## config.mk

```make
export PLATFORM = ihp-sg13g2
export DESIGN_NAME = seven_seg_scanner
export DESIGN_NICKNAME = d
export VERILOG_FILES = /design/src/rtl/seven_seg_scanner_pkg.sv /design/src/rtl/seven_seg_scanner_bcd_digit_to_seg.sv /design/src/rtl/seven_seg_scanner.sv
export SDC_FILE = /design/constraint.sdc
export NUM_CORES = 1
export LEC_CHECK = 0
export BUFFER_PORTS_ARGS = -buffer_cell sg13g2_buf_2
export CAP_MARGIN = 30
export CORE_UTILIZATION = 35
export DETAILED_ROUTE_END_ITERATION = 8
export PLACE_DENSITY_LB_ADDON = 0.15
export SYNTH_ARGS = -nofsm -noshare
export SYNTH_HDL_FRONTEND = slang
export SYNTH_SLANG_ARGS = --single-unit
```

## constraint.sdc

```tcl
create_clock -name clk -period 2.6 [get_ports clk]
set_clock_uncertainty 0.1 [all_clocks]
set_input_delay 0.13 -clock clk [delete_from_list [all_inputs] [get_ports clk]]
set_output_delay 0.13 -clock clk [all_outputs]
set_load 0.03 [all_outputs]
```

## src/rtl/seven_seg_scanner_pkg.sv

```systemverilog
// Shared constants for the multiplexed seven-segment scanner.
//   - Segment codes {a,b,c,d,e,f,g}, a at bit 6, active-high, for BCD 0..9
//   - Blank code used for invalid nibbles, blanked digits and display-off
//   - Default DIGITS / PRESCALE values for the top-level parameters
package seven_seg_scanner_pkg;

  localparam int DEFAULT_DIGITS   = 4;
  localparam int DEFAULT_PRESCALE = 50000;

  localparam logic [6:0] SEG_0     = 7'b1111110;
  localparam logic [6:0] SEG_1     = 7'b0110000;
  localparam logic [6:0] SEG_2     = 7'b1101101;
  localparam logic [6:0] SEG_3     = 7'b1111001;
  localparam logic [6:0] SEG_4     = 7'b0110011;
  localparam logic [6:0] SEG_5     = 7'b1011011;
  localparam logic [6:0] SEG_6     = 7'b1011111;
  localparam logic [6:0] SEG_7     = 7'b1110000;
  localparam logic [6:0] SEG_8     = 7'b1111111;
  localparam logic [6:0] SEG_9     = 7'b1111011;
  localparam logic [6:0] SEG_BLANK = 7'b0000000;

endpackage

```

## src/rtl/seven_seg_scanner_bcd_digit_to_seg.sv

```systemverilog
// Combinational BCD nibble to seven-segment decoder.
//   bcd : 4-bit digit value
//   seg : segments {a,b,c,d,e,f,g}, active-high; all off for 10..15
module bcd_digit_to_seg
  import seven_seg_scanner_pkg::*;
(
  input  logic [3:0] bcd,
  output logic [6:0] seg
);

  // NOTE: the default arm covers every non-BCD code, so seg is assigned on
  // all paths and no latch is inferred.
  always_comb begin
    unique case (bcd)
      4'd0:    seg = SEG_0;
      4'd1:    seg = SEG_1;
      4'd2:    seg = SEG_2;
      4'd3:    seg = SEG_3;
      4'd4:    seg = SEG_4;
      4'd5:    seg = SEG_5;
      4'd6:    seg = SEG_6;
      4'd7:    seg = SEG_7;
      4'd8:    seg = SEG_8;
      4'd9:    seg = SEG_9;
      default: seg = SEG_BLANK;
    endcase
  end

endmodule

```

## src/rtl/seven_seg_scanner.sv

```systemverilog
// Time-multiplexed BCD seven-segment display scanner with tear-free update.
//   clk, rst_n : clock, asynchronous active-low reset
//   value      : packed BCD word, nibble i = digit i (digit 0 least significant)
//   load       : capture value into the pending register (honoured when ready=1)
//   ready      : no word is pending; a new value may be loaded
//   lzb        : leading-zero blanking enable
//   blank      : display off (an all ones, seg off); scanning keeps running
//   seg        : registered segments {a..g}, active-high
//   an         : registered digit enables, active-low, one-hot-low
//   err        : registered, high while the displayed word holds a nibble > 9
module seven_seg_scanner
  import seven_seg_scanner_pkg::*;
#(
  parameter int DIGITS   = DEFAULT_DIGITS,
  parameter int PRESCALE = DEFAULT_PRESCALE
) (
  input  logic                  clk,
  input  logic                  rst_n,
  input  logic [4*DIGITS-1:0]   value,
  input  logic                  load,
  output logic                  ready,
  input  logic                  lzb,
  input  logic                  blank,
  output logic [6:0]            seg,
  output logic [DIGITS-1:0]     an,
  output logic                  err
);

  localparam int PW = $clog2(PRESCALE);
  localparam int IW = $clog2(DIGITS);
  localparam logic [PW-1:0] PRESC_MAX = PW'(PRESCALE - 1);
  localparam logic [IW-1:0] IDX_MAX   = IW'(DIGITS - 1);

  logic [PW-1:0]       presc_q;
  logic [IW-1:0]       idx_q;
  logic [4*DIGITS-1:0] pend_q;
  logic                pend_valid_q;
  logic [4*DIGITS-1:0] disp_q;
  logic                run_q;

  logic                tick;
  logic                frame_end;
  logic [3:0]          sel_nib;
  logic [6:0]          dec_seg;
  logic [DIGITS-1:0]   zero_from;
  logic [DIGITS-1:0]   nib_err;
  logic [DIGITS-1:0]   an_next;
  logic                digit_off;

  assign tick      = (presc_q == PRESC_MAX);
  assign frame_end = tick && (idx_q == IDX_MAX);
  assign ready     = ~pend_valid_q;

  // NOTE: all state below uses non-blocking assignments so every register
  // samples pre-edge values; the asynchronous reset branch comes first.
  always_ff @(posedge clk or negedge rst_n) begin
    if (!rst_n) begin
      presc_q <= '0;
      idx_q   <= '0;
    end else if (tick) begin
      presc_q <= '0;
      idx_q   <= (idx_q == IDX_MAX) ? '0 : idx_q + 1'b1;
    end else begin
      presc_q <= presc_q + 1'b1;
    end
  end

  // A load is only possible with nothing pending, so it can never coincide
  // with a commit: a load in a frame_end cycle waits for the next frame_end.
  always_ff @(posedge clk or negedge rst_n) begin
    if (!rst_n) begin
      pend_q       <= '0;
      pend_valid_q <= 1'b0;
      disp_q       <= '0;
    end else if (load && ready) begin
      pend_q       <= value;
      pend_valid_q <= 1'b1;
    end else if (frame_end && pend_valid_q) begin
      disp_q       <= pend_q;
      pend_valid_q <= 1'b0;
    end
  end

  // Per-digit flags: digit g and everything above it are zero; digit g > 9.
  for (genvar g = 0; g < DIGITS; g++) begin : g_digit
    assign zero_from[g] = ~|disp_q[4*DIGITS-1 : 4*g];
    assign nib_err[g]   = (disp_q[4*g +: 4] > 4'd9);
  end

  always_comb begin
    sel_nib = disp_q[3:0];
    an_next = '1;
    for (int i = 0; i < DIGITS; i++) begin
      if (idx_q == IW'(i)) begin
        sel_nib    = disp_q[4*i +: 4];
        an_next[i] = 1'b0;
      end
    end
  end

  assign digit_off = lzb && (idx_q != '0) && zero_from[idx_q];

  bcd_digit_to_seg u_dec (
    .bcd (sel_nib),
    .seg (dec_seg)
  );

  // run_q holds the outputs at their reset values for the first edge after
  // reset release; scanning output starts on the second edge.
  always_ff @(posedge clk or negedge rst_n) begin
    if (!rst_n) begin
      run_q <= 1'b0;
      seg   <= SEG_BLANK;
      an    <= '1;
      err   <= 1'b0;
    end else begin
      run_q <= 1'b1;
      err   <= |nib_err;
      if (!run_q || blank) begin
        seg <= SEG_BLANK;
        an  <= '1;
      end else begin
        seg <= digit_off ? SEG_BLANK : dec_seg;
        an  <= an_next;
      end
    end
  end

endmodule

```

==> metrics, run 1 <==
endpoint class of the critical path flip-flop; vias in the first global route 2065; Initial Util 0.366; WL per Instance 25.0 um; Post-DP Area 5530 um2; GPL Wtd Cong 0.465; dpl cells 274; GRT busiest layer Metal2; Leak Pwr 538 nW; DP HPWL 5.82 mm; Distinct cells, synth 31; largest cells by area after synthesis dfrbpq_1 60%, mux2_1 9.1%, xnor2_1 3.6%; Finished Layout Cells 310; Hold Path Sink seg[6]$_DFF_PN0_; CTS tree done; unrepaired setup endpoints after global routing no; Max Cap Viol 0; register bit count reported by yosys 64; fillcell total 846; sequential area share after synthesis 0.602; Worst Setup Slack, final 894 ps; DR vias/cell 5.95; pin count of the biggest net entering global routing 17; Core Area 14200 um2; GR Metal2 Demand/Resource 0.111; hold path cells 5; Least-Margin Pin Slew 348 ps; Overflow after GRT 0; Hold Fails Final Rpt 0; most instantiated cells after synthesis 64 x dfrbpq_1, 26 x mux2_1, 17 x inv_1, 13 x nand2_1, 13 x xnor2_1; WHS 119 ps; vias post-DR 1845; post-route antenna net violation count 0; Period Utilization, post-route 0.656; initial antenna violation count 0; fin crit period 1710 ps; Max IR drop VDD 4.63 mV; FMAX 586 MHz; I/O Pins 34; die area 24700 um2; first-pass GRT wire length 12.8 mm; layout cell share with drive strength beyond 1 0.190; Ys Warns 1; number of diodes 0; PD cells 342 nW/um2; finished layout cell area 6230 um2; utilization after layout 0.438; Layout Nets 333; CP max stage delay 300 ps; most frequent cell after synthesis dfrbpq_1; total power 2.13 mW; total number of H-tree levels 4; synthesized area 5210 um2; Worst Min Path Start lzb; Final Slew Violations 0; CP cell instances nand4_1 -> nor4_2 -> and4_1 -> buf_1 -> mux2_1; gr usage total 0.0478; final wirelength 7.75 mm; Reg2Reg Depth 5; Die Ht 157 um; pins over their fanout limit 1; Crit Path Class reg2reg; CTS clock-pin slew for the worst setup and hold paths 30 ps; reg2reg start presc_q[1]$_DFF_PN0_; Syn Inst Count 231; TritonCTS buffer count 17; post-synthesis net count 252; pre-CTS setup slack 891 ps; Area growth syn-to-layout 19.5%; width of the die 157 um; post-synthesis area per instance 22.6 um2; Clk Latency, worst-skew pair 330 ps; Tap Cells 0; area of the multi-input gates 1870 um2; R2R setup slack 890 ps; worst endpoint required time 2720 ps; Critical Path AT 1820 ps; startpoint types flip-flop; setup TNS 0 ps; Hold WC Path Type in2reg; outcome finished with violations; Metal4 Use GR 0; DRC 0; Sequential Area 3140 um2; Initial DRC Count 72; violated checks fanout limit; final setup fails 0; clock buffer depth 2; worst slew margin relative to its limit 0.861; Site Rows 31; Port Buffers 33; CTS Root Cell buf_4; CP max FO 8; largest area contributor in the netlist dfrbpq_1; Crit Reg-Reg Endpoint disp_q[7]$_DFFE_PN0P_; Post-CTS Resized 0; Synth Flop Type dfrbpq_1; slowest cell on the critical path nand4_1; drt first pass iters 4; clock sink total 64; area share of the largest cell type after synthesis 0.602; Metal3 Resource Use GR 0.0826
==> critical path: cells and delay by family, from the launching register on <==
kind,cells,cell delay (ps)
buffers and inverters,1,250
muxes,1,210
DFF,1,220
and+or+nand+nor,3,800
==> worst max path at each step <==
stage | startpoint | endpoint | slack [ps] | depth (start not counted)
CTS | presc_q[0]$_DFF_PN0_ | disp_q[12]$_DFFE_PN0P_ | 880 | 5
global placement | presc_q[0]$_DFF_PN0_ | disp_q[9]$_DFFE_PN0P_ | 920 | 5
finish | presc_q[1]$_DFF_PN0_ | disp_q[7]$_DFFE_PN0P_ | 890 | 5
global route | presc_q[1]$_DFF_PN0_ | disp_q[14]$_DFFE_PN0P_ | 730 | 5
detailed placement | presc_q[0]$_DFF_PN0_ | disp_q[7]$_DFFE_PN0P_ | 890 | 5
floorplan | presc_q[0]$_DFF_PN0_ | disp_q[9]$_DFFE_PN0P_ | 1260 | 6
==> flip-flops by register name (all words and copies together), names as in the netlist <==
register and cells:
an 4, idx_q 2, run_q 1, err 1, pend_q 16, disp_q 16, presc_q 16, seg 7
pend_valid_q 1
==> per-layer routing <==
layer / share of wire / wire length (um)
Metal2: 0.52 / 4030
Metal3: 0.48 / 3710
Metal4: 0.00090 / 7
Metal5: 0 / 0
==> power by group <==
| group | total [mW] | internal (mW) | switching (mW) |
|---|---|---|---|
| clock network | 0.720 | 0.463 | 0.257 |
| logic | 0.0621 | 0.0354 | 0.0267 |
| registers | 1.34 | 1.34 | 0.00496 |
| total | 2.13 | 1.84 | 0.289 |
==> cell usage in the layout (no fill, tap or decap), types with 8 or more instances in the layout <==
cell type	synthesis	final
nand2_1	13	13
xnor2_1	13	13
buf_8	1	16
dfrbpq_1	64	64
nor3_1	8	8
buf_2	1	33
inv_1	17	17
nor2_1	8	8
dlygate4sd3_1	0	19
mux2_1	26	26
o21ai_1	9	9
buf_1	4	17
==> final cells by class <==
class	count	area share
repair buffers	69	0.118
inverters	17	0.0149
tie cells	1	0.00117
clock buffers	17	0.0629
multi-input cells	142	0.300
flip-flops and latches	64	0.503
==> cell families (layout without fill, tap and decap cells) <==
| kind of cell | count (synthesis) | after routing | synth area share |
|---|---|---|---|
| flops | 64 | 64 | 0.602 |
| xor+xnor | 15 | 15 | 0.0418 |
| other cells | 1 | 1 | 0.00139 |
| simple gates | 70 | 70 | 0.133 |
| buf+inv | 24 | 103 | 0.0383 |
| compound gates | 20 | 20 | 0.0376 |
| mux | 37 | 37 | 0.147 |
==> what timing repair did <==
action,in CTS,in global routing
hold buffers,19,0
setup buffers,0,0
hold endpoints to repair,22,0
Note: power is estimated with default switching activity, not from simulation.
==> inputs of run 2 (changes only) <==
ABC_AREA = 1   (was unset)
clock period = 1.7 ns   (was 2.6 ns; I/O delays follow)
==> run 2 against run 1 <==
Maximum frequency grew 16%. Register-to-register slack lost 660 ps. Core utilization grew 0.82 points. The run still ends with fanout limit unresolved. Clock power grew 54%. Non-clock buffer count grew 17. Via count grew 15%. Critical path type unchanged. Final area grew 0.26%. Power grew 75%. Cell count grew 26%.
==> metrics, run 2 <==
I/O Pins 34; vias post-DR 2122; clock buffer depth 2; Hold Fails Final Rpt 0; layout cell share with drive strength beyond 1 0.151; Max IR drop VDD 5.67 mV; Worst Setup Slack, final 231 ps; Post-CTS Resized 0; area share of the largest cell type after synthesis 0.621; vias in the first global route 2317; worst endpoint required time 1810 ps; outcome finished with violations; XOR/XNOR Fraction of Synth Area 0.0259; Period Utilization, post-route 0.864; Hold WC Path Type in2reg; CTS tree done; Core Area 14000 um2; final wirelength 7.98 mm; Hold-fix buffers, CTS 19; Critical Path AT 1580 ps; worst slew margin relative to its limit 0.907; post-synthesis mux area share 0; width of the die 155 um; pins over their fanout limit 1; Syn Inst Count 295; most instantiated cells after synthesis 64 x dfrbpq_1, 44 x inv_1, 36 x nand2_1, 35 x nor2_1, 26 x a21oi_1; Leak Pwr 519 nW; post-route antenna net violation count 0; Final Slew Violations 0; Metal2 Wirelength 3.99 mm; Crit Path Class reg2reg; Initial Util 0.361; Port Buffers 33; Area growth syn-to-layout 23.6%; DR vias/cell 5.44; synthesized area 5050 um2; PD cells 597 nW/um2; total power 3.73 mW; TritonCTS buffer count 17; initial antenna violation count 0; Clk Latency, worst-skew pair 330 ps; Distinct cells, synth 25; violated checks fanout limit; largest area contributor in the netlist dfrbpq_1; utilization after layout 0.446; fin crit period 1470 ps; setup TNS 0 ps; post-synthesis simple-gate area fraction 0.186; Overflow after GRT 0; pre-CTS setup slack 253 ps; Max Cap Viol 0; Ys Warns 1; GPL Wtd Cong 0.477; Site Rows 31; register bit count reported by yosys 64; Metal4 WL 74 um; Tap Cells 0; endpoint class of the critical path flip-flop; most frequent cell after synthesis dfrbpq_1; DRC 0; FMAX 681 MHz; CP max FO 6; DP HPWL 6.08 mm; unrepaired setup endpoints after global routing no; Initial DRC Count 117; die area 24100 um2; Setup Fix Bufs, Post-CTS 0; CTS Root Cell buf_4; sequential area share after synthesis 0.621; most frequent cells in the layout 64 x dfrbpq_1, 44 x inv_1, 36 x nand2_1; Largest regs disp_q x16, pend_q x16, presc_q x16; Synth Flop Type dfrbpq_1; fillcell total 846; final setup fails 0; gr usage total 0.0504; drt first pass iters 4; number of diodes 0; commonest non-fill, non-tap cell in the layout dfrbpq_1; clock sink total 64; Compound-Gate Fraction of Synth Area 0.107; CTS clock-pin slew for the worst setup and hold paths 30 ps; Least-Margin Pin Slew 232 ps; largest cells by area after synthesis dfrbpq_1 62%, nand2_1 5.2%, nor2_1 5.0%; Die Ht 155 um; post-synthesis net count 316; WL per Instance 20.5 um; DR WL Metal3 3.91 mm; post-synthesis area per instance 17.1 um2; total number of H-tree levels 4; pin count of the biggest net entering global routing 17; Layout Nets 413; largest family of logic cells by synthesized area simple AND/OR/NAND/NOR gates; first-pass GRT wire length 13.6 mm; startpoint types flip-flop
## run 2: cell types whose count changed after synthesis, sizes merged, moves of 5 or more
cell and change:
a21oi +19, inv +27, mux2 -33, nand2 +25
nand3 +5, nor2 +27, nor2b +5, nor4 -5
o21ai +15, xnor2 -5
## run 2: final timing paths
| check | depth (start not counted) | from | slack [ps] | endpoint |
|---|---|---|---|---|
| worst min register to register | 1 | presc_q[2]$_DFF_PN0_ | 180 | presc_q[2]$_DFF_PN0_ |
| min in group asynchronous | 2 | rst_n | 250 | disp_q[1]$_DFFE_PN0P_ |
| worst max register to register | 9 | presc_q[0]$_DFF_PN0_ | 230 | presc_q[15]$_DFF_PN0_ |
| worst max-delay path | 9 | presc_q[0]$_DFF_PN0_ | 230 | presc_q[15]$_DFF_PN0_ |
| worst min-delay path | 4 | load | 9 | pend_q[0]$_DFFE_PN0P_ |
| max in group asynchronous | 4 | rst_n | 780 | presc_q[14]$_DFF_PN0_ |
## run 2: critical path, cell delays in order (launching register included)
cell	delay, ps
dfrbpq_1	210
nand2_2	90
nor3_2	170
nand4_1	180
nor3_2	120
nand3_1	120
nor3_2	160
nand2_2	80
nand2b_2	40
nor2b_2	90
## run 2: cell families after synthesis
family                    Yosys count
DFF                                64
xor gates and xnor gates            9
other                               1
AOI/OAI and AO/OA                  57
and+or+nand+nor                   112
buffers and inverters              52
## run 2: power breakdown
part	internal [mW]	switching [mW]
clock network	0.707	0.401
registers	2.28	0.0285
logic	0.128	0.184
total	3.11	0.613
## run 2: cell type report
type,instances,area [um2],share of cell area
flip-flops and latches,64,3140,0.502
multi-input cells,178,1610,0.258
repair buffers,86,860,0.138
clock buffers,17,392,0.0628
inverters,44,240,0.0383
tie cells,1,7.26,0.00116
## run 2: metal layers
metal / track usage / share of wire
Metal5: 0 / 0
Metal4: 0 / 0.0093
Metal3: 0.0874 / 0.49
Metal2: 0.117 / 0.50
## run 2: per-stage QoR
| step | std cells | hold slack (ps) | instance area (um2) |
|---|---|---|---|
| finish | 390 | 8.95 | 6250 |
| global route | 390 | 28.0 | 6250 |
| CTS | 390 | 14.7 | 6250 |
| detailed placement | 354 | 161 | 5540 |
| global placement | 354 | 159 | 5540 |
| floorplan | 295 | 82.0 | 5050 |
==> inputs of run 3 (changes only) <==
CORE_UTILIZATION = 45   (was 35)
==> run 3 against run 2 <==
Largest cell class unchanged. Setup slack worse by 87 ps. Combinational power is 1% lower. Critical endpoint unchanged. Largest power group unchanged. Maximum frequency is 5.6% lower. Highest routed layer unchanged. Count of clock-buffer cells in the layout unchanged. Power down 0.37%. The flow still finishes with violations (fanout limit). Hold slack lost 4.0 ps. Core utilization rose by 13 points. Global-route usage is 0.83 points higher. Die area decreased by 17%.
==> metrics, run 3 (synthesis results as in run 2) <==
DR WL Metal3 3.33 mm; most frequent cells in the layout 64 x dfrbpq_1, 44 x inv_1, 36 x buf_2; Sequential Area 3140 um2; post-route antenna net violation count 0; worst endpoint required time 1820 ps; FMAX 643 MHz; Metal4 WL 147 um; Final Slew Violations 0; CTS Root Cell buf_4; first-pass GRT wire length 12.8 mm; Overflow after GRT 0; CTS tree done; width of the die 141 um; TritonCTS buffer count 17; drt first pass iters 4; fraction of power consumed by sequential logic 0.621; layout cell share with drive strength beyond 1 0.158; WHS 4.97 ps; pin count of the biggest net entering global routing 17; CP startpoint presc_q[0]$_DFF_PN0_; DR vias/cell 5.45; initial antenna violation count 0; outcome finished with violations; Metal2 Wirelength 4.13 mm; fillcell total 560; Hold Fails Final Rpt 0; Max Cap Viol 0; Hold WC Path Type in2reg; Tap Cells 0; Critical Path AT 1670 ps; vias in the first global route 2146; CTS clock-pin slew for the worst setup and hold paths 30 ps; clock sink total 64; WL per Instance 19.6 um; area of the multi-input gates 1610 um2; Crit Path Class reg2reg; Initial Util 0.469; die area 19900 um2; switching part of the total power 0.161; total power 3.71 mW; endpoint class of the critical path flip-flop; gr usage total 0.0587; NetSw 0.599 mW; CP max FO 6; commonest non-fill, non-tap cell in the layout dfrbpq_1; Core Area 10800 um2; Max IR drop VDD 8.21 mV; final wirelength 7.60 mm; fin crit period 1560 ps; final setup fails 0; violated checks fanout limit; DRC 0; total number of H-tree levels 4; Logic pwr share 0.083; Largest regs disp_q x16, pend_q x16, presc_q x16; pins over their fanout limit 1; Initial DRC Count 103; vias post-DR 2111; I/O Pins 34; clock buffer depth 2; DP HPWL 5.66 mm; Area growth syn-to-layout 23.3%; Worst Min Path Start load; number of diodes 0; Site Rows 27; Leak Pwr 327 nW; utilization after layout 0.578; reg2reg start presc_q[0]$_DFF_PN0_; cell internal pwr 3.11 mW; Layout Nets 410; startpoint types flip-flop; PD cells 596 nW/um2; GPL Wtd Cong 0.466; Die Ht 141 um; Least-Margin Pin Slew 229 ps; clock share of power 0.296; Port Buffers 33; setup TNS 0 ps; Clk Latency, worst-skew pair 330 ps; Period Utilization, post-route 0.915; worst slew margin relative to its limit 0.909
==> run 3: per-layer routing <==
metal	share of wire	GRT usage	vias to the layer above
Metal1	-	-	1193
Metal2	0.54	0.145	882
Metal3	0.44	0.0954	36
Metal4	0.019	0	0
Metal5	0	0	-
==> run 3: path summary, 6_finish.rpt <==
path | to | slack, ps | cells after the start
worst max-delay path | presc_q[15]$_DFF_PN0_ | 140 | 10
worst min-delay path | pend_q[8]$_DFFE_PN0P_ | 5 | 4
worst max register to register | presc_q[15]$_DFF_PN0_ | 140 | 10
worst min register to register | presc_q[1]$_DFF_PN0_ | 180 | 1
max in group asynchronous | disp_q[9]$_DFFE_PN0P_ | 810 | 4
min in group asynchronous | pend_q[9]$_DFFE_PN0P_ | 200 | 2
==> run 3: power by group through the flow <==
stage / logic (mW) / registers (mW) / clock network, mW
5_1_grt: 0.359 / 2.32 / 1.19
3_5_place_dp: 0.279 / 2.33 / 0
4_1_cts: 0.317 / 2.31 / 1.12
3_3_place_gp: 0.276 / 2.33 / 0
2_1_floorplan: 0.163 / 2.33 / 0
6_report: 0.308 / 2.31 / 1.10
==> run 3: cell type report <==
class                           instances  area share
Tie cell                                1     0.00117
Multi-Input combinational cell        178       0.259
Timing Repair Buffer                   83       0.135
Inverter                               44      0.0385
Sequential cell                        64       0.503
Clock buffer                           17      0.0629
==> run 3: through the flow <==
step	worst slack, ps	cell area [um2]	std cells
4_1_cts	115	6190	383
6_report	144	6230	387
3_5_place_dp	142	5490	347
3_3_place_gp	193	5490	347
5_1_grt	-28.2	6230	387
2_1_floorplan	174	5050	295
==> run 3: worst max-delay path, stage by stage (launching register included) <==
cell      delay [ps]
dfrbpq_1         210
nand2_2           90
nor3_2           180
buf_1            110
nand4_1          130
nor3_2           110
nand3_1          130
nor3_2           160
nand2_2           90
nand2b_2          40
nor2b_2           90
==> run 3: repair_timing <==
item	in CTS	in global routing
hold buffers	19	0
endpoints found under the setup margin	0	16
hold endpoints to repair	27	0
gates resized for setup	0	2
setup buffers	0	4
